This design was run with modified .lib files in place of the original ASAP7 PDK's. Gate delays, capacitances and power were changed (see the excerpt below), so these are not the results of the original ASAP7. The PDK's .lef, .gds and wire RC files are unchanged.

### src/rtl/fifo_uart_tx_pkg.sv
// ----------------------------------------------------------------------------
// uart_tx_pkg
//   Shared types and line levels for the FIFO-fed UART transmitter.
//   - tx_state_t : transmitter FSM state encoding
//   - START_LVL / STOP_LVL / IDLE_LVL : serial line levels
// ----------------------------------------------------------------------------
package uart_tx_pkg;

    typedef enum logic [2:0] {
        IDLE,
        FETCH,
        START,
        DATA,
        PARITY,
        STOP
    } tx_state_t;

    localparam logic START_LVL = 1'b0;
    localparam logic STOP_LVL  = 1'b1;
    localparam logic IDLE_LVL  = 1'b1;

endpackage

### src/rtl/fifo_uart_tx_if.sv
// ----------------------------------------------------------------------------
// fifo_uart_tx_if
//   FIFO read-port bundle between the byte FIFO and its UART drain stage.
//   Signals:
//     fifo_empty  FIFO empty flag                  (FIFO -> drain)
//     fifo_data   FIFO data_out, valid 1 cycle
//                 after fifo_rd_en                 (FIFO -> drain)
//     fifo_rd_en  single-cycle read strobe         (drain -> FIFO)
//   Modports:
//     master : drain side (issues reads)
//     slave  : FIFO side (answers reads)
// ----------------------------------------------------------------------------
interface fifo_uart_tx_if #(
    parameter int unsigned DATA_W = 8
);

    logic              fifo_empty;
    logic [DATA_W-1:0] fifo_data;
    logic              fifo_rd_en;

    modport master (
        input  fifo_empty,
        input  fifo_data,
        output fifo_rd_en
    );

    modport slave (
        output fifo_empty,
        output fifo_data,
        input  fifo_rd_en
    );

endinterface

### src/rtl/fifo_uart_tx_bit_timer.sv
// ----------------------------------------------------------------------------
// uart_bit_timer
//   Counts clk cycles within one UART bit period.
//   Ports:
//     clk          system clock
//     rst          synchronous active-high reset
//     clear        force the count back to 0 (line not in a bit period)
//     enable       advance the count this cycle
//     bit_end      high on the last cycle of a bit period
//     bit_pre_end  high on the cycle before the last one, so callers can
//                  register an output that lands on the last cycle
// ----------------------------------------------------------------------------
module uart_bit_timer #(
    parameter int unsigned CLKS_PER_BIT = 16
) (
    input  logic clk,
    input  logic rst,
    input  logic clear,
    input  logic enable,
    output logic bit_end,
    output logic bit_pre_end
);

    localparam int unsigned CNT_W = (CLKS_PER_BIT > 1) ? $clog2(CLKS_PER_BIT) : 1;
    localparam logic [CNT_W-1:0] LAST     = CNT_W'(CLKS_PER_BIT - 1);
    localparam logic [CNT_W-1:0] PRE_LAST = CNT_W'(CLKS_PER_BIT - 2);

    logic [CNT_W-1:0] cnt_q, cnt_d;

    always_comb begin
        cnt_d = cnt_q;
        if (clear) begin
            cnt_d = '0;
        end else if (enable) begin
            cnt_d = (cnt_q == LAST) ? '0 : cnt_q + CNT_W'(1);
        end
    end

    always_ff @(posedge clk) begin
        if (rst) begin
            cnt_q <= '0;
        end else begin
            cnt_q <= cnt_d;
        end
    end

    assign bit_end     = enable && (cnt_q == LAST);
    assign bit_pre_end = enable && (cnt_q == PRE_LAST);

endmodule

### src/rtl/fifo_uart_tx.sv
// ----------------------------------------------------------------------------
// fifo_uart_tx
//   Drain stage for the 8-bit byte FIFO. Pops a byte whenever the FIFO is
//   non-empty and the line is idle, then sends it as an 8N1 UART frame
//   (start, 8 data bits LSB first, stop).
//   Build option: define UART_TX_PARITY_EN to insert an even-parity bit
//   between the last data bit and the stop bit (8E1 frame).
//   Ports:
//     clk        system clock, rising edge
//     rst        synchronous active-high reset
//     fifo       FIFO read port (fifo_uart_tx_if.master)
//     tx         serial line, idle high, registered
//     busy       registered (state != IDLE)
//     byte_done  1-cycle pulse on the last cycle of each stop bit
// ----------------------------------------------------------------------------
module fifo_uart_tx
    import uart_tx_pkg::*;
#(
    parameter int unsigned CLKS_PER_BIT = 16,
    parameter int unsigned DATA_W       = 8
) (
    input  logic                  clk,
    input  logic                  rst,
    fifo_uart_tx_if.master        fifo,
    output logic                  tx,
    output logic                  busy,
    output logic                  byte_done
);

    tx_state_t         state_q, state_d;
    logic              tx_q, tx_d;
    logic              busy_q, busy_d;
    logic              byte_done_q, byte_done_d;
    logic [DATA_W-1:0] shift_q, shift_d;
    logic [2:0]        idx_q, idx_d;
`ifdef UART_TX_PARITY_EN
    logic              par_q, par_d;
`endif

    logic timer_en;
    logic bit_end;
    logic bit_pre_end;

    // Timer runs only while a bit is on the line; IDLE/FETCH hold it at 0 so
    // START always begins a full bit period.
    assign timer_en = (state_q != IDLE) && (state_q != FETCH);

    uart_bit_timer #(
        .CLKS_PER_BIT (CLKS_PER_BIT)
    ) u_bit_timer (
        .clk         (clk),
        .rst         (rst),
        .clear       (!timer_en),
        .enable      (timer_en),
        .bit_end     (bit_end),
        .bit_pre_end (bit_pre_end)
    );

    // Read strobe is combinational so the FIFO data lands in FETCH.
    always_comb begin
        fifo.fifo_rd_en = (state_q == IDLE) && !fifo.fifo_empty && !rst;
    end

    always_comb begin
        state_d     = state_q;
        tx_d        = tx_q;
        shift_d     = shift_q;
        idx_d       = idx_q;
        byte_done_d = 1'b0;
`ifdef UART_TX_PARITY_EN
        par_d       = par_q;
`endif
        unique case (state_q)
            IDLE: begin
                tx_d = IDLE_LVL;
                if (!fifo.fifo_empty) begin
                    state_d = FETCH;
                end
            end
            FETCH: begin
                shift_d = fifo.fifo_data;
`ifdef UART_TX_PARITY_EN
                par_d   = ^fifo.fifo_data;
`endif
                idx_d   = 3'd0;
                tx_d    = START_LVL;
                state_d = START;
            end
            START: begin
                if (bit_end) begin
                    tx_d    = shift_q[0];
                    shift_d = shift_q >> 1;
                    state_d = DATA;
                end
            end
            DATA: begin
                if (bit_end) begin
                    if (idx_q == 3'd7) begin
`ifdef UART_TX_PARITY_EN
                        tx_d    = par_q;
                        state_d = PARITY;
`else
                        tx_d    = STOP_LVL;
                        state_d = STOP;
`endif
                    end else begin
                        tx_d    = shift_q[0];
                        shift_d = shift_q >> 1;
                        idx_d   = idx_q + 3'd1;
                    end
                end
            end
            PARITY: begin
`ifdef UART_TX_PARITY_EN
                if (bit_end) begin
                    tx_d    = STOP_LVL;
                    state_d = STOP;
                end
`else
                // Unreachable without parity; recover to a clean idle line.
                tx_d    = IDLE_LVL;
                state_d = IDLE;
`endif
            end
            STOP: begin
                // Registered pulse: decided one cycle early to hit the last cycle.
                byte_done_d = bit_pre_end;
                if (bit_end) begin
                    tx_d    = IDLE_LVL;
                    state_d = IDLE;
                end
            end
            default: begin
                tx_d    = IDLE_LVL;
                state_d = IDLE;
            end
        endcase
        busy_d = (state_d != IDLE);
    end

    always_ff @(posedge clk) begin
        if (rst) begin
            state_q     <= IDLE;
            tx_q        <= IDLE_LVL;
            busy_q      <= 1'b0;
            byte_done_q <= 1'b0;
            shift_q     <= '0;
            idx_q       <= 3'd0;
`ifdef UART_TX_PARITY_EN
            par_q       <= 1'b0;
`endif
        end else begin
            state_q     <= state_d;
            tx_q        <= tx_d;
            busy_q      <= busy_d;
            byte_done_q <= byte_done_d;
            shift_q     <= shift_d;
            idx_q       <= idx_d;
`ifdef UART_TX_PARITY_EN
            par_q       <= par_d;
`endif
        end
    end

    assign tx        = tx_q;
    assign busy      = busy_q;
    assign byte_done = byte_done_q;

endmodule
### src/flat_wrapper.sv
// flat-port wrapper written by rule: the top's interface ports become plain ports
module fifo_uart_tx_flat import uart_tx_pkg::*;
#(
    parameter int unsigned CLKS_PER_BIT = 16,
    parameter int unsigned DATA_W       = 8
)
  (clk, rst, tx, busy, byte_done, fifo_fifo_empty, fifo_fifo_data, fifo_fifo_rd_en);
  fifo_uart_tx_if #(.DATA_W(DATA_W)) fifo_i ();
  input  logic clk;
  input  logic rst;
  output logic tx;
  output logic busy;
  output logic byte_done;
  input wire logic [$bits(fifo_i.fifo_empty)-1:0] fifo_fifo_empty;
  input wire logic [$bits(fifo_i.fifo_data)-1:0] fifo_fifo_data;
  output wire logic [$bits(fifo_i.fifo_rd_en)-1:0] fifo_fifo_rd_en;
  assign fifo_i.fifo_empty = fifo_fifo_empty;
  assign fifo_i.fifo_data = fifo_fifo_data;
  assign fifo_fifo_rd_en = fifo_i.fifo_rd_en;
  fifo_uart_tx #(.CLKS_PER_BIT(CLKS_PER_BIT), .DATA_W(DATA_W)) u_core (.clk(clk), .rst(rst), .fifo(fifo_i), .tx(tx), .busy(busy), .byte_done(byte_done));
endmodule
### config.mk
export PLATFORM = asap7
export DESIGN_NAME = fifo_uart_tx_flat
export DESIGN_NICKNAME = d
export VERILOG_FILES = /design/src/rtl/fifo_uart_tx_pkg.sv /design/src/rtl/fifo_uart_tx_if.sv /design/src/rtl/fifo_uart_tx_bit_timer.sv /design/src/rtl/fifo_uart_tx.sv /design/src/flat_wrapper.sv
export SDC_FILE = /design/constraint.sdc
export NUM_CORES = 1
export LEC_CHECK = 0
export ABC_AREA = 1
export BC_NLDM_LIB_FILES = /design/modified/asap7sc7p5t_AO_RVT_FF_nldm_211120.lib /design/modified/asap7sc7p5t_INVBUF_RVT_FF_nldm_220122.lib /design/modified/asap7sc7p5t_OA_RVT_FF_nldm_211120.lib /design/modified/asap7sc7p5t_SIMPLE_RVT_FF_nldm_211120.lib /design/modified/asap7sc7p5t_SEQ_RVT_FF_nldm_220123.lib
export CORE_ASPECT_RATIO = 1.25
export CORE_MARGIN = 2.5
export CORE_UTILIZATION = 56
export CORNER = BC
export DETAILED_ROUTE_END_ITERATION = 7
export DONT_BUFFER_PORTS = 1
export GPL_TIMING_DRIVEN = 0
export MAX_ROUTING_LAYER = M5
export PLACE_DENSITY = 0.8
export SETUP_SLACK_MARGIN = 20.0
export SYNTH_ARGS = -nofsm -noshare
export SYNTH_HDL_FRONTEND = slang
export SYNTH_SLANG_ARGS = --single-unit
### constraint.sdc
# times in ps, capacitances in fF
create_clock -name clk -period 284 [get_ports clk]
set_input_delay 14.2 -clock clk [delete_from_list [all_inputs] [get_ports clk]]
set_output_delay 14.2 -clock clk [all_outputs]
set_load 1 [all_outputs]
### asap7_excerpts/config.mk
# From asap7/config.mk (excerpt)
# The design's config.mk overrides what is set with ?=.
export DONT_USE_CELLS          = *x1p*_ASAP7* *xp*_ASAP7*
export DONT_USE_CELLS          += SDF* ICG*
export IO_PLACER_H             ?= M4
export IO_PLACER_V             ?= M5
export MIN_ROUTING_LAYER       ?= M2
export MIN_CLK_ROUTING_LAYER   ?= M4
export MAX_ROUTING_LAYER       ?= M7
### asap7_excerpts/tech.lef
# From asap7/lef/asap7_tech_1x_201209.lef (excerpt)
LAYER M1
  TYPE ROUTING ;
  DIRECTION VERTICAL ;
  PITCH 0.036 ;
  WIDTH 0.018 ;
END M1
LAYER M2
  TYPE ROUTING ;
  DIRECTION HORIZONTAL ;
  WIDTH 0.018 ;
  PITCH 0.045 0.036 ;
END M2
LAYER M3
  TYPE ROUTING ;
  DIRECTION VERTICAL ;
  PITCH 0.036 ;
  WIDTH 0.018 ;
END M3
LAYER M4
  TYPE ROUTING ;
  DIRECTION HORIZONTAL ;
  PITCH 0.048 ;
  WIDTH 0.024 ;
END M4
LAYER M5
  TYPE ROUTING ;
  DIRECTION VERTICAL ;
  PITCH 0.048 ;
  WIDTH 0.024 ;
END M5
LAYER M6
  TYPE ROUTING ;
  DIRECTION HORIZONTAL ;
  PITCH 0.064 ;
  WIDTH 0.032 ;
END M6
LAYER M7
  TYPE ROUTING ;
  DIRECTION VERTICAL ;
  PITCH 0.064 ;
  WIDTH 0.032 ;
  TYPE ROUTING ;
  DIRECTION VERTICAL ;
END M7
# From asap7/lef/asap7sc7p5t_28_R_1x_220121a.lef (excerpt)
SITE asap7sc7p5t
  CLASS CORE ;
  SIZE 0.054 BY 0.270 ;
END asap7sc7p5t
### asap7_excerpts/setRC.tcl
# From asap7/setRC.tcl (excerpt)
# kohm/um and fF/um, for estimates until the routed wires are extracted.
set_layer_rc -layer M2 -resistance 4.62311E-02 -capacitance 1.84542E-01
set_layer_rc -layer M3 -resistance 3.63251E-02 -capacitance 1.53955E-01
set_layer_rc -layer M4 -resistance 2.03083E-02 -capacitance 1.89434E-01
set_layer_rc -layer M5 -resistance 1.93005E-02 -capacitance 1.71593E-01
set_layer_rc -layer M6 -resistance 1.18619E-02 -capacitance 1.76146E-01
set_layer_rc -layer M7 -resistance 1.25311E-02 -capacitance 1.47030E-01
set_wire_rc -signal -resistance 3.23151E-02 -capacitance 1.73323E-01
set_wire_rc -clock -resistance 5.13971E-02 -capacitance 1.44549E-01
### asap7_excerpts/modified/cells.lib
/* modified .lib (not the original values) */
/* An excerpt, not the whole library; the values are the modified ones that the flow read. Cells:
   for some kinds of gate, the type with the most total area after synthesis (run 1). It also covers
   part of the worst setup path after synthesis (run 1). Some of that path's arcs have their delay
   table, with only the index points near the path's slews and loads. Further tables are examples,
   with their first few index points only. Units and nominal conditions, the same in each file, are
   given once. Everything else is left out. */
/* /design/modified/asap7sc7p5t_AO_RVT_FF_nldm_211120.lib (modified) */
library (asap7sc7p5t_AO_RVT_FF_nldm_211120) {
  delay_model : table_lookup;
  capacitive_load_unit (1,ff);
  leakage_power_unit : "1pW";
  time_unit : "1ps";
  voltage_unit : "1V";
  nom_voltage : 0.77;
  lu_table_template (delay_template_7x7_x1) {
    variable_1 : input_net_transition;
    variable_2 : total_output_net_capacitance;
  }
  cell (AO21x1_ASAP7_75t_R) {
    area : 0.08748;
    leakage_power () {
      value : 44.2882;
    }
    pin (Y) {
      direction : output;
      function : "(A1 * A2) + (B)";
      max_capacitance : 46.08;
      timing () {
        related_pin : "A1";
        timing_sense : positive_unate;
        timing_type : combinational;
        cell_rise (delay_template_7x7_x1) {
          index_1 ("5, 10");
          index_2 ("0.72, 1.44");
          values ( \
            "21.2885, 25.2158", \
            "22.8043, 26.738" \
          );
        }
      }
    }
    pin (A1) {
      direction : input;
      capacitance : 0.595208;
    }
    pin (A2) {
      direction : input;
      capacitance : 0.608806;
    }
    pin (B) {
      direction : input;
      capacitance : 0.609084;
    }
  }
}
/* /design/modified/asap7sc7p5t_INVBUF_RVT_FF_nldm_220122.lib (modified) */
library (asap7sc7p5t_INVBUF_RVT_FF_nldm_211120) {
  lu_table_template (delay_template_7x7_x1) {
    variable_1 : input_net_transition;
    variable_2 : total_output_net_capacitance;
  }
  cell (BUFx4f_ASAP7_75t_R) {
    area : 0.11664;
    leakage_power () {
      value : 78.2806;
    }
    pin (Y) {
      direction : output;
      function : "A";
      max_capacitance : 184.32;
      timing () {
        related_pin : "A";
        timing_sense : positive_unate;
        timing_type : combinational;
        cell_rise (delay_template_7x7_x1) {
          index_1 ("5, 10");
          index_2 ("2.88, 5.76, 11.52");
          values ( \
            "16.0452, 19.0779, 24.3877", \
            "18.0385, 21.0223, 26.3712" \
          );
        }
      }
    }
    pin (A) {
      direction : input;
      capacitance : 1.23164;
    }
  }
  cell (INVx1_ASAP7_75t_R) {
    area : 0.04374;
    leakage_power () {
      value : 23.1575;
    }
    pin (Y) {
      direction : output;
      function : "!A";
      max_capacitance : 46.08;
    }
    pin (A) {
      direction : input;
      capacitance : 0.711065;
    }
  }
  cell (INVx4_ASAP7_75t_R) {
    area : 0.08748;
    pin (Y) {
      direction : output;
      function : "!A";
      max_capacitance : 184.32;
      timing () {
        related_pin : "A";
        timing_sense : negative_unate;
        timing_type : combinational;
        cell_rise (delay_template_7x7_x1) {
          index_1 ("40, 80, 160");
          index_2 ("2.88, 5.76");
          values ( \
            "20.9567, 28.4275", \
            "28.0884, 38.2914", \
            "38.7029, 52.0281" \
          );
        }
      }
    }
    pin (A) {
      direction : input;
      capacitance : 2.69703;
    }
  }
}
/* /design/modified/asap7sc7p5t_OA_RVT_FF_nldm_211120.lib (modified) */
library (asap7sc7p5t_OA_RVT_FF_nldm_211120) {
  lu_table_template (delay_template_7x7_x1) {
    variable_1 : input_net_transition;
    variable_2 : total_output_net_capacitance;
  }
  power_lut_template (power_template_7x7_x1) {
    variable_1 : input_transition_time;
    variable_2 : total_output_net_capacitance;
  }
  cell (OAI21x1_ASAP7_75t_R) {
    area : 0.11664;
    leakage_power () {
      value : 56.7763;
    }
    pin (Y) {
      direction : output;
      function : "(!A1 * !A2) + (!B)";
      max_capacitance : 46.08;
      timing () {
        related_pin : "A2";
        timing_sense : negative_unate;
        timing_type : combinational;
        cell_fall (delay_template_7x7_x1) {
          index_1 ("40, 80");
          index_2 ("0.72, 1.44");
          values ( \
            "11.4903, 13.987", \
            "13.8766, 17.0833" \
          );
        }
      }
      internal_power () {
        related_pin : "B";
        when : "(!A1 * A2)";
        rise_power (power_template_7x7_x1) {
          index_1 ("5, 10");
          index_2 ("0.72, 1.44");
          values ( \
            "0.63663, 0.64894", \
            "0.621882, 0.62931" \
          );
        }
      }
    }
    pin (A1) {
      direction : input;
      capacitance : 1.27639;
    }
    pin (A2) {
      direction : input;
      capacitance : 1.11129;
    }
    pin (B) {
      direction : input;
      capacitance : 1.42026;
    }
  }
}
/* /design/modified/asap7sc7p5t_SIMPLE_RVT_FF_nldm_211120.lib (modified) */
library (asap7sc7p5t_SIMPLE_RVT_FF_nldm_250407) {
  lu_table_template (delay_template_7x7) {
    variable_1 : input_net_transition;
    variable_2 : total_output_net_capacitance;
  }
  power_lut_template (power_template_7x7) {
    variable_1 : input_transition_time;
    variable_2 : total_output_net_capacitance;
  }
  cell (AND3x1_ASAP7_75t_R) {
    area : 0.08748;
    cell_leakage_power : 29.6619;
    leakage_power () {
      value : 29.6619;
    }
    pin (Y) {
      direction : output;
      function : "(A * B * C)";
      max_capacitance : 46.08;
      timing () {
        related_pin : "A";
        timing_sense : positive_unate;
        timing_type : combinational;
        cell_rise (delay_template_7x7) {
          index_1 ("5, 10, 20");
          index_2 ("0.72, 1.44");
          values ( \
            "18.9206, 21.9957", \
            "20.429, 23.487", \
            "23.419, 26.493" \
          );
        }
      }
    }
    pin (A) {
      direction : input;
      capacitance : 0.842785;
    }
    pin (B) {
      direction : input;
      capacitance : 0.790057;
    }
    pin (C) {
      direction : input;
      capacitance : 0.832588;
    }
  }
  cell (NAND2x1_ASAP7_75t_R) {
    area : 0.08748;
    cell_leakage_power : 47.4648;
    leakage_power () {
      value : 47.4648;
    }
    pin (Y) {
      direction : output;
      function : "(!A) + (!B)";
      max_capacitance : 46.08;
    }
    pin (A) {
      direction : input;
      capacitance : 1.19767;
    }
    pin (B) {
      direction : input;
      capacitance : 1.19941;
    }
  }
  cell (NAND2x2_ASAP7_75t_R) {
    area : 0.1458;
    pin (Y) {
      direction : output;
      function : "(!A) + (!B)";
      max_capacitance : 92.16;
      timing () {
        related_pin : "B";
        timing_sense : negative_unate;
        timing_type : combinational;
        cell_rise (delay_template_7x7) {
          index_1 ("10, 20, 40");
          index_2 ("2.88, 5.76");
          values ( \
            "16.6696, 23.3255", \
            "21.5216, 28.9139", \
            "28.391, 38.0942" \
          );
        }
      }
    }
    pin (A) {
      direction : input;
      capacitance : 2.32999;
    }
    pin (B) {
      direction : input;
      capacitance : 2.46615;
    }
  }
  cell (NOR2x1_ASAP7_75t_R) {
    area : 0.08748;
    cell_leakage_power : 24.7714;
    leakage_power () {
      value : 24.7714;
    }
    pin (Y) {
      direction : output;
      function : "(!A * !B)";
      max_capacitance : 46.08;
      timing () {
        related_pin : "B";
        timing_sense : negative_unate;
        timing_type : combinational;
        cell_rise (delay_template_7x7) {
          index_1 ("10, 20, 40");
          index_2 ("0.72, 1.44");
          values ( \
            "8.45336, 10.8446", \
            "10.4866, 13.6879", \
            "13.2105, 17.3717" \
          );
        }
      }
      internal_power () {
        related_pin : "B";
        rise_power (power_template_7x7) {
          index_1 ("5, 10");
          index_2 ("0.72, 1.44");
          values ( \
            "1.12476, 1.15075", \
            "1.09586, 1.11742" \
          );
        }
      }
    }
    pin (A) {
      direction : input;
      capacitance : 1.1657;
    }
    pin (B) {
      direction : input;
      capacitance : 1.18148;
    }
  }
  cell (NOR2x2_ASAP7_75t_R) {
    area : 0.1458;
    pin (Y) {
      direction : output;
      function : "(!A * !B)";
      max_capacitance : 92.16;
      timing () {
        related_pin : "B";
        timing_sense : negative_unate;
        timing_type : combinational;
        cell_rise (delay_template_7x7) {
          index_1 ("40, 80");
          index_2 ("5.76, 11.52");
          values ( \
            "24.311, 34.8595", \
            "31.3013, 45.1874" \
          );
        }
      }
    }
    pin (A) {
      direction : input;
      capacitance : 2.25589;
    }
    pin (B) {
      direction : input;
      capacitance : 2.38244;
    }
  }
}
/* /design/modified/asap7sc7p5t_SEQ_RVT_FF_nldm_220123.lib (modified) */
library (asap7sc7p5t_SEQ_RVT_FF_nldm_220123) {
  lu_table_template (delay_template_7x7) {
    variable_1 : input_net_transition;
    variable_2 : total_output_net_capacitance;
  }
  power_lut_template (passive_power_template_7x1) {
    variable_1 : input_transition_time;
  }
  cell (DFFHQNx1_ASAP7_75t_R) {
    area : 0.2916;
    leakage_power () {
      value : 111.517;
    }
    pin (QN) {
      direction : output;
      function : "IQN";
      max_capacitance : 46.08;
      timing () {
        related_pin : "CLK";
        timing_sense : non_unate;
        timing_type : rising_edge;
        cell_fall (delay_template_7x7) {
          index_1 ("5, 10");
          index_2 ("5.76, 11.52");
          values ( \
            "80.6808, 104.325", \
            "83.1264, 106.747" \
          );
        }
      }
    }
    pin (CLK) {
      direction : input;
      capacitance : 0.636852;
      internal_power () {
        when : "(!D * !QN)";
        fall_power (passive_power_template_7x1) {
          index_1 ("5, 10");
          values ( \
            "0.927021, 0.919538" \
          );
        }
      }
    }
    pin (D) {
      direction : input;
      capacitance : 0.758047;
    }
    ff (IQN,IQNN) {
      clocked_on : "CLK";
      next_state : "!D";
    }
  }
}
(results with the modified .lib)
Word level (Yosys, flattened, before mapping)
Cells that the tools add are included.
{ "classes": {"mux": 18, "n_eq_ne": 12, "n_addsub": 2, "reduce_logical": 17, "bitwise": 2} }
{ "op_table": {"columns": ["op", "n"], "rows": [
  ["2-to-1 mux 8 bit", 3],
  ["one-hot mux 8 bit (3 select lines)", 1],
  ["2-to-1 mux 3 bit", 7],
  ["one-hot mux 3 bit (5 select lines)", 1],
  ["nonzero test 3 bit", 3],
  ["equality test 4 bit (second input constant)", 2],
  ["equality test 3 x 2 -> 1 bit (second input constant)", 2],
  ["equality test 3 bit (second input constant)", 2],
  ["!= test 2 x 1 -> 1 bit (second input constant)", 3],
  ["one-hot mux 3 bit (2 select lines)", 1],
  ["AND reduction 3 bit", 2],
  ["logical AND 1 bit", 5],
  ["adder 4 x 1 -> 4 bit (second input constant)", 1],
  ["2-to-1 mux 1 bit", 4],
  ["one-hot mux 1 bit (4 select lines)", 1],
  ["AND reduction 4 bit", 1],
  ["adder 3 x 1 -> 3 bit (second input constant)", 1],
  ["equality test 3 x 1 -> 1 bit (second input constant)", 1],
  ["logical NOT 3 bit", 1],
  ["!= test 3 x 1 -> 1 bit (second input constant)", 1],
  ["OR reduction 3 bit", 1],
  ["logical NOT 1 bit", 2],
  ["!= test 2 bit (second input constant)", 1],
  ["inverter 1 bit", 2],
  ["other kinds (2)", 2]
]} }
{ "totals": {"out_inout_bits": 4, "wordCells": 58, "regBits": 21, "inputBits": 11} }

Depth between registers and ports, before layout
Gate-level depths: netlist (run 1).
{ "depth": {"word_depth": 6, "mapped_depth": 8, "depth_no_buf": 7} }

Hierarchy
A second synthesis (run 1) with hierarchy kept.
{ "unflattened": {"hier_cells": 158, "hier_area_um2": 20.193} }
{ "by_module_without_submodules": {"columns": ["module", "area_each_um2", "cells_each", "n_inst", "seq_area_each_um2"], "rows": [
  ["fifo_uart_tx", 16.388, 130, 1, 4.957],
  ["uart_bit_timer", 3.805, 28, 1, 1.166]
]} }

Worst setup path before layout (run 1)
OpenSTA, ideal clock, no wires.
{ "synth_path": {"kind": "reg2reg", "startpoint": "register u_core.state_q[2]", "endpoint": "register u_core.shift_q[6]", "n_path_buf": 0, "stages_incl_launch_ff": 8, "setup_ps": 22.7, "setup_slack_ps": -2.9, "arrival_ps": 264.2, "t_required_ps": 261.3, "period_less_slack_ps": 286.9, "cell_sequence": "DFFHQNx1 INVx4 NOR2x2 NAND2x2 NOR2x2 NOR2x2 OAI21x1 NOR2x1"} }
{ "synth_via": {"elab_chain_len": 5, "elab_cells_between_ends": 13, "classes_between": "eq/ne: 7; mux: 1; reduce/logical: 5"} }
{ "synth_rtl": {"columns": ["item", "line_no", "source"], "rows": [
  ["from (decl)", "fifo_uart_tx.sv:30", "tx_state_t state_q, state_d;"],
  ["from (signal assigned)", "fifo_uart_tx.sv:153", "state_q <= state_d;"],
  ["!= test 3 x 1 -> 1 bit or nonzero test 3 bit (tied branches)", "fifo_uart_tx.sv:46", "assign timer_en = (state_q != IDLE) && (state_q != FETCH);"],
  ["logical AND 1 bit", "fifo_uart_tx.sv:46", null],
  ["logical AND 1 bit", "fifo_uart_tx_bit_timer.sv:47", "assign bit_end = enable && (cnt_q == LAST);"],
  ["!= test 2 x 1 -> 1 bit (no line)", null, null],
  ["AND reduction 4 bit (no line)", null, null],
  ["to (signal assigned)", "fifo_uart_tx.sv:157", "shift_q <= shift_d;"],
  ["to (decl)", "fifo_uart_tx.sv:34", "logic [DATA_W-1:0] shift_q, shift_d;"]
]} }
Parallel ways exist; a longest one is shown, timed or not.
A chain may end at the register's enable or synchronous reset.

Worst setup path after layout (run 1)
{ "layout_path": {"startpoint": "register u_core.state_q[2]", "endpoint": "register u_core.shift_q[2]"} }
The elaborated chain is that of the path after synthesis.

Cells and area after synthesis (run 1), for the excerpt's cell types
{ "synth_cell_usage": {"columns": ["cell_type", "n", "total_area_um2"], "rows": [
  ["DFFHQNx1", 21, 6.124],
  ["OAI21x1", 23, 2.683],
  ["NOR2x1", 21, 1.837],
  ["INVx1", 23, 1.006],
  ["NAND2x1", 11, 0.962],
  ["AND3x1", 8, 0.700],
  ["NOR2x2", 4, 0.583],
  ["NAND2x2", 2, 0.292],
  ["BUFx4f", 2, 0.233],
  ["INVx4", 2, 0.175],
  ["AO21x1", 1, 0.087],
  ["other types (9)", 30, 3.441],
  ["all cells", 148, 18.123]
]} }

Slew, load and delay along the worst setup path after synthesis (run 1)
OpenSTA, ideal clock, no wires.
{ "synth_launch": {"kind": "reg2reg", "launch_clk_at_ps": 0.0} }
{ "synth_arcs": {"columns": ["cell_type", "arc", "edge_in_out", "input_transition_ps", "output_load_fF", "arc_delay_ps"], "rows": [
  ["DFFHQNx1", "CLK->QN", "rise->fall", 0.0, 6.30, 80.4],
  ["INVx4", "A->Y", "fall->rise", 65.1, 4.98, 32.1],
  ["NOR2x2", "B->Y", "rise->fall", 39.7, 7.87, 26.7],
  ["NAND2x2", "B->Y", "fall->rise", 32.6, 3.89, 28.9],
  ["NOR2x2", "A->Y", "rise->fall", 41.7, 14.37, 38.9],
  ["NOR2x2", "B->Y", "fall->rise", 52.1, 8.88, 32.7],
  ["OAI21x1", "A2->Y", "rise->fall", 44.4, 1.18, 13.4],
  ["NOR2x1", "B->Y", "fall->rise", 22.6, 0.76, 11.0]
]} }
{ "synth_capture": {"arrival_ps": 264.2, "t_required_ps": 261.3, "setup_slack_ps": -2.9} }

(results with the modified .lib)
==> results.md, run 1 <==
* Layout area overhead at 24.1%
* Finished Layout Cells at 229
* Final hold viol count at 0
* Critical path depth in cells at 7
* Placer Congestion at approximately 0.52
* Die H at between 10 and 15 um
* Die Wd at between 10 and 15 um
* M2 WL at 124 um
* Starting density of the core at 0.608
* CTS Root Cell: BUFx2
* RR Startpoint: u_core.state_q[2]
* Synth Flop Type: DFFHQNx1
* CTS Sinks at 21
* Pin count of the biggest net entering global routing at 13
* Worst path bufs/invs at 1
* Setup-failing EPs final at 0
* Crit Reg-Reg Endpoint: u_core.shift_q[2]
* Leakage at 8.33 nW
* Slew margin rel. at 0.749
* HP Class: input pin to flip-flop
* Vias in the first global route at 1300
* Final Cycle Share at 0.907
* N_diodes at 0
* CTS tree: done
* H-tree Lvls at 1
* Max-slew violations at 0
* Cell area after layout at between 20 and 25 um^2
* Total number of vias at roughly 1.3k
* Number of top-level pins at 15
* Ratio of cells with drive above 1 in the final layout at 0.368
* FP Rows at 22
* Gr usage total at 0.0479
* Syn nets at about 160
* Initial DRC count at 5
* NumNets Final at roughly 200
* WL final at between 300 and 400 um
* ANT nets after route at 0
* Total grt overflow at 0
* Inst Count DP at approximately 190
* CP Launch Point: u_core.state_q[2]
* Overall power at ~290 uW
* Maximum VDD drop at between 0.008 and 0.009 V
* Slowest cell on the critical path: DFFHQNx2
* Wire length on M4 at ~25 um
* Clock buffer count from CTS at 3
* Mapped Area at 18.1 um^2
* Core area at ~30 um^2
* Hold slack final at ~0.66 ps
* Post-route minimum period at ~260 ps
* Distinct cells, synth at 20
* Post-Synthesis Cells at roughly 150
* Setup TNS at 0 ps
* Synth warn at 1
* Worst setup path end: u_core.shift_q[2]
* Drt pass-1 iters at 2
* Largest stage delay, worst path at 87 ps
* WP data arrival at approximately 300 ps
* Fin util at 0.754
* Critical path, cell by cell: INVx4 > NOR2x2 > NAND2x2 > NOR2x2 > NOR2x2 > OAI21x1 > NOR2x1
* Clock Path Buffers at 2
* Worst R2R Setup Slack at 26 ps
* Post-route DRC at 0
* DP HPWL at 235 um
* Number of cells on the worst reg-to-reg path at 7
* PortBufs at 0
* Number of fill cells at 150
* Global-route wire length before repair at 556 um
* CP Capture Type: flip-flop
* Worst slew pin tran at approximately 80 ps
* Vias per cell at roughly 5.6
* Cell mode on critical path: NOR2x2
* Final clock skew at roughly 4.6 ps
* Sequential share of the synthesized area at 0.338
* Ys async rst share at 0
* Max Cap Viol at 0
* Critical path's top delay family: simple AND/OR/NAND/NOR gates
* Crit path launch type: flip-flop
* Status: finished clean
* Total length of routed M3 wires at around 170 um
* Routed length per instance at ~1.4 um
* Die area at about 110 um^2
* Clock transition at path regs at 43 ps
* Min setup slack post-route at roughly 26 ps
* Fmax at between 3000 and 4000 MHz
* Register bit total from synthesis at 21
* Worst-Skew Late Latency at between 40 and 50 ps
* Power Density at 12700 nW/um^2
* Critical Path Fanout Max at 8
* RSZ-0062 raised after global routing: yes
* Placed Area at 19.4 um^2
* Syn avg cell area at about 0.12 um^2
* CP required at between 300 and 400 ps
* Post-Place Worst Slack at -15.5 ps
* Critical path class: flip-flop to flip-flop
-- cell usage after synthesis, types with 4 or more instances --
cell	instances	area share
NOR3x1	9	0.080
OA21x2	6	0.034
OAI21x1	23	0.15
NAND2x1	11	0.053
INVx1	23	0.056
AND2x2	7	0.034
NOR2x1	21	0.10
DFFHQNx1	21	0.34
NOR2x2	4	0.032
AND3x1	8	0.039
-- power breakdown --
| group | leakage [nW] | internal, mW | switching (mW) | total [mW] |
|---|---|---|---|---|
| Clock | 0.0934 | 0.0195 | 0.0437 | 0.0632 |
| Sequential | 2.59 | 0.151 | 0.00327 | 0.154 |
| Combinational | 5.65 | 0.0348 | 0.0343 | 0.0691 |
| Total | 8.33 | 0.205 | 0.0813 | 0.286 |
-- what timing repair did --
action / CTS / global route
gates cloned: 0 / 0
pin swaps: 2 / 2
gates resized for setup: 4 / 3
hold buffers: 17 / 2
setup endpoints to repair: 8 / 8
setup buffers: 12 / 2
hold endpoints to repair: 13 / 2
-- routing by layer --
| layer | share of wire | track usage | vias to the layer above |
|---|---|---|---|
| M2 | 0.38 | 0.0721 | 697 |
| M1 | - | - | 542 |
| M5 | 0.030 | 0.0105 | 0 |
| M3 | 0.51 | 0.0772 | 42 |
| M4 | 0.076 | 0.0185 | 12 |
| M7 | 0 | - | - |
| M6 | 0 | - | 0 |
-- worst min path at each step --
stage | start | to | slack [ps] | cells past startpoint
after global routing | fifo_fifo_data[0] | u_core.shift_q[0] | 1 | 5
after detailed placement | rst | u_core.busy | 7 | 1
final | fifo_fifo_data[2] | u_core.shift_q[2] | 0.7 | 5
after CTS | fifo_fifo_data[6] | u_core.shift_q[6] | 0.6 | 5
after floorplan | rst | u_core.busy | 6 | 1
after global placement | rst | u_core.busy | 7 | 1
-- tightest hold or removal path, stage by stage --
cell	delay [ps]
BUFx2	14
NAND2x1	15
OAI21x1	8
NOR3x1	10
NOR2x1	11
-- placed cells by master (no fill, tap or decap), types with 4 or more instances in the layout --
| master | instances |
|---|---|
| INVx1 | 23 |
| BUFx2 | 23 |
| OAI21x1 | 23 |
| NOR2x1 | 21 |
| DFFHQNx1 | 19 |
| BUFx3 | 13 |
| NAND2x1 | 11 |
| NOR3x1 | 9 |
| AND3x1 | 8 |
| AND2x2 | 7 |
| OA21x2 | 6 |
| NOR2x2 | 4 |
-- sequential cells by signal, indices dropped and copies added, names as in the netlist --
signal,count
u_core.shift_q,8
u_core.u_bit_timer.cnt_q,4
u_core.byte_done,1
u_core.busy,1
u_core.idx_q,3
u_core.state_q,3
u_core.tx,1
-- cell families after synthesis --
logic type	count (synthesis)	share of synthesized area
AND/OR/NAND/NOR	64	0.367
AO/OA/AOI/OAI	32	0.201
buffers and inverters	31	0.0941
flip-flops	21	0.338
-- area by class of cell --
class | instances | area (um^2) | area share
multi-input cells | 96 | 10.3 | 0.458
clock inverters | 1 | 0.0729 | 0.00324
plain buffers | 4 | 0.452 | 0.0201
clock buffers | 3 | 0.219 | 0.00972
inverters | 27 | 1.36 | 0.0603
well taps | 44 | 1.28 | 0.0570
repair buffers | 33 | 2.67 | 0.119
flip-flops and latches | 21 | 6.15 | 0.273
Note: power is estimated with default switching activity, not from simulation.
==> inputs of run 2 (changes only) <==
--- a/config.mk
+++ b/config.mk
@@ -8,7 +8,6 @@
 export ABC_AREA = 1
 export BC_NLDM_LIB_FILES = /design/modified/asap7sc7p5t_AO_RVT_FF_nldm_211120.lib /design/modified/asap7sc7p5t_INVBUF_RVT_FF_nldm_220122.lib /design/modified/asap7sc7p5t_OA_RVT_FF_nldm_211120.lib /design/modified/asap7sc7p5t_SIMPLE_RVT_FF_nldm_211120.lib /design/modified/asap7sc7p5t_SEQ_RVT_FF_nldm_220123.lib
 export CORE_ASPECT_RATIO = 1.25
-export CORE_MARGIN = 2.5
 export CORE_UTILIZATION = 56
 export CORNER = BC
 export DETAILED_ROUTE_END_ITERATION = 7
@@ -16,6 +15,7 @@
 export GPL_TIMING_DRIVEN = 0
 export MAX_ROUTING_LAYER = M5
 export PLACE_DENSITY = 0.8
+export RECOVER_POWER = 50
 export SETUP_SLACK_MARGIN = 20.0
 export SYNTH_ARGS = -nofsm -noshare
 export SYNTH_HDL_FRONTEND = slang
(results with the modified .lib)
==> run 2 against run 1 <==
Worst setup slack worse by 2.9 ps. Die area down 48%. First-iteration DRC count grew to 3.0 times the previous value. Fmax shrank 1.1%. Largest cell class unchanged. Critical endpoint is now u_core.busy. Highest routed layer unchanged. Critical path type unchanged.
==> results.md, run 2 (synthesis gave the netlist of run 1 again) <==
* Number of top-level pins at 15 (unchanged)
* Status: finished clean
* Clock Path Buffers at 2 (unchanged)
* Cell mode on critical path: BUFx2
* Fmax at 3840 MHz (-1.1%)
* Critical path class: flip-flop to flip-flop
* WP data arrival at 301 ps (+8 ps)
* Total length of routed M3 wires at 156 um (-7.1%)
* Clock transition at path regs at 40 ps (-3 ps)
* Worst slew pin tran at 64.3 ps (-16.2 ps)
* M2 WL at 111 um (-10%)
* Maximum VDD drop at 0.00603 V (-25%)
* Clock share of power at 0.221 (about the same)
* DP HPWL at 210 um (-11%)
* Crit path launch type: flip-flop
* Hold slack final at 0.913 ps (+0.257 ps)
* Post-route minimum period at 261 ps (+2.86 ps)
* Setup-failing EPs final at 0 (unchanged)
* Final clock skew at 4.15 ps (-0.426 ps)
* Pin count of the biggest net entering global routing at 12 (-1)
* PortBufs at 0 (unchanged)
* CTS Root Cell: BUFx2
* CTS tree: done
* Leakage at 8.10 nW (-2.8%)
* Critical Path Fanout Max at 5 (-3)
* Overall power at 282 uW (-1.3%)
* Combinational share of power at 0.236 (-0.005)
* Setup TNS at 0 ps (unchanged)
* H-tree Lvls at 1 (unchanged)
* Number of fill cells at 167 (+11%)
* NumNets Final at 194 (-1.5%)
* Critical path, cell by cell: INVx1 > BUFx2 > AND3x1 > AND2x2 > NOR3x1 > OAI21x1 > BUFx2
* Vias per cell at 5.52 (-2.2%)
* Total grt overflow at 0 (unchanged)
* Max Cap Viol at 0 (unchanged)
* Multi-input logic area at 10.3 um^2 (unchanged)
* Post-Place Worst Slack at -14.1 ps (+1.43 ps)
* Register share of total power at 0.543 (+0.005)
* HP Class: input pin to flip-flop
* Placed Area at 19.5 um^2 (+0.30%)
* CTS Sinks at 21 (unchanged)
* Vias in the first global route at 1284 (-1.2%)
* Most frequent cells in the layout: 25 x BUFx2, 24 x INVx1, 23 x OAI21x1
* Initial DRC count at 15 (+10)
* Ratio of cells with drive above 1 in the final layout at 0.352 (-0.0159)
* Layout area overhead at 22.5%
* Reg area at 6.15 um^2 (unchanged)
* Inst Count DP at 194 (+1.0%)
* Gr usage total at 0.0871 (+0.0391)
* Die H at 8.36 um (-26%)
* Reg with most FFs: u_core.shift_q
* Cell area after layout at 22.2 um^2 (-1.3%)
* CP Capture Type: flip-flop
* ANT nets after route at 0 (unchanged)
* Core area at 31.2 um^2 (+4.5%)
* Largest stage delay, worst path at 79 ps (-8 ps)
* RSZ-0062 raised after global routing: no
* FP Rows at 23 (+4.5%)
* Fin util at 0.712 (-0.0421)
* Total number of vias at 1259 (-2.6%)
* Post-route DRC at 0 (unchanged)
* Max Used Layer: M5
* Slowest cell on the critical path: DFFHQNx2
* Largest registers: u_core.shift_q (8), u_core.u_bit_timer.cnt_q (4)
* Design internal power at 206 uW (+0.36%)
* Most common cell after layout, fill and taps aside: BUFx2
* Placer Congestion at 0.545 (+5.4%)
* Max FFs per register at 8 (unchanged)
* Wire length on M4 at 13 um (-48%)
* Min setup slack post-route at 23.5 ps (-2.86 ps)
* CP required at 324 ps (+5 ps)
* NetSw at 76.9 uW (-5.3%)
* Finished Layout Cells at 228 (-0.44%)
* Slew margin rel. at 0.799 (+0.0506)
* Clock buffer count from CTS at 3 (unchanged)
* Die area at 59.3 um^2 (-48%)
* Worst path bufs/invs at 3 (+2)
* Worst-Skew Late Latency at 49 ps (about the same)
* Final hold viol count at 0 (unchanged)
* Routed length per instance at 1.27 um (-12%)
* Final Cycle Share at 0.917 (+0.0101)
* Drt pass-1 iters at 2 (unchanged)
* Die Wd at 7.09 um (-30%)
* Switching portion of total power at 0.272 (-0.0118)
* N_diodes at 0 (unchanged)
* Global-route wire length before repair at 517 um (-7.0%)
* Max-slew violations at 0 (unchanged)
* Power Density at 12700 nW/um^2 (about the same)
* Starting density of the core at 0.581 (-0.0264)
* WL final at 289 um (-12%)
* Critical path's top delay family: buffers and inverters
run 2: cell types whose count changed in the layout (fill, tap and decap cells not counted), sizes merged:
cell	change
INV	-1
BUF	-2
run 2: cell type report:
class                   instances  share of cell area
plain buffers                   4              0.0190
clock buffers                   4              0.0131
inverters                      27              0.0591
repair buffers                 30               0.108
flip-flops and latches         21               0.277
multi-input cells              96               0.464
well taps                      46              0.0604
run 2: repair_timing:
action                     4_1_cts  5_1_grt
hold buffers                    17        0
hold endpoints to repair        13        0
pin swaps                        2        3
setup endpoints to repair        8        8
setup buffers                   11        2
resized for setup                4        2
run 2: power by group through the flow:
| stage | logic (mW) | registers [mW] | clock network [mW] |
|---|---|---|---|
| after global routing | 0.0691 | 0.154 | 0.0653 |
| after detailed placement | 0.0545 | 0.159 | 0 |
| final | 0.0667 | 0.153 | 0.0624 |
| after CTS | 0.0668 | 0.154 | 0.0623 |
| after floorplan | 0.0512 | 0.159 | 0 |
| after global placement | 0.0538 | 0.159 | 0 |
run 2: path summary, 6_finish.rpt:
check | slack (ps) | depth (start not counted) | end | start
worst min register to register | 73 | 2 | u_core.tx | u_core.tx
worst max register to register | 23 | 7 | u_core.busy | u_core.state_q[0]
worst min-delay path | 0.9 | 5 | u_core.shift_q[1] | fifo_fifo_data[1]
worst max-delay path | 23 | 7 | u_core.busy | u_core.state_q[0]
run 2: metal layers:
layer / up-vias / track usage
M1: 536 / -
M2: 683 / 0.129
M3: 32 / 0.153
M4: 8 / 0.0162
M5: 0 / 0.0231
M6: 0 / -
M7: - / -
run 2: worst register-to-register path: cells and delay by family, from the launching register on:
kind            cells  stage delay (ps)
compound gates      1               13
buf+inv             3               83
flops               1               79
simple gates        3               76
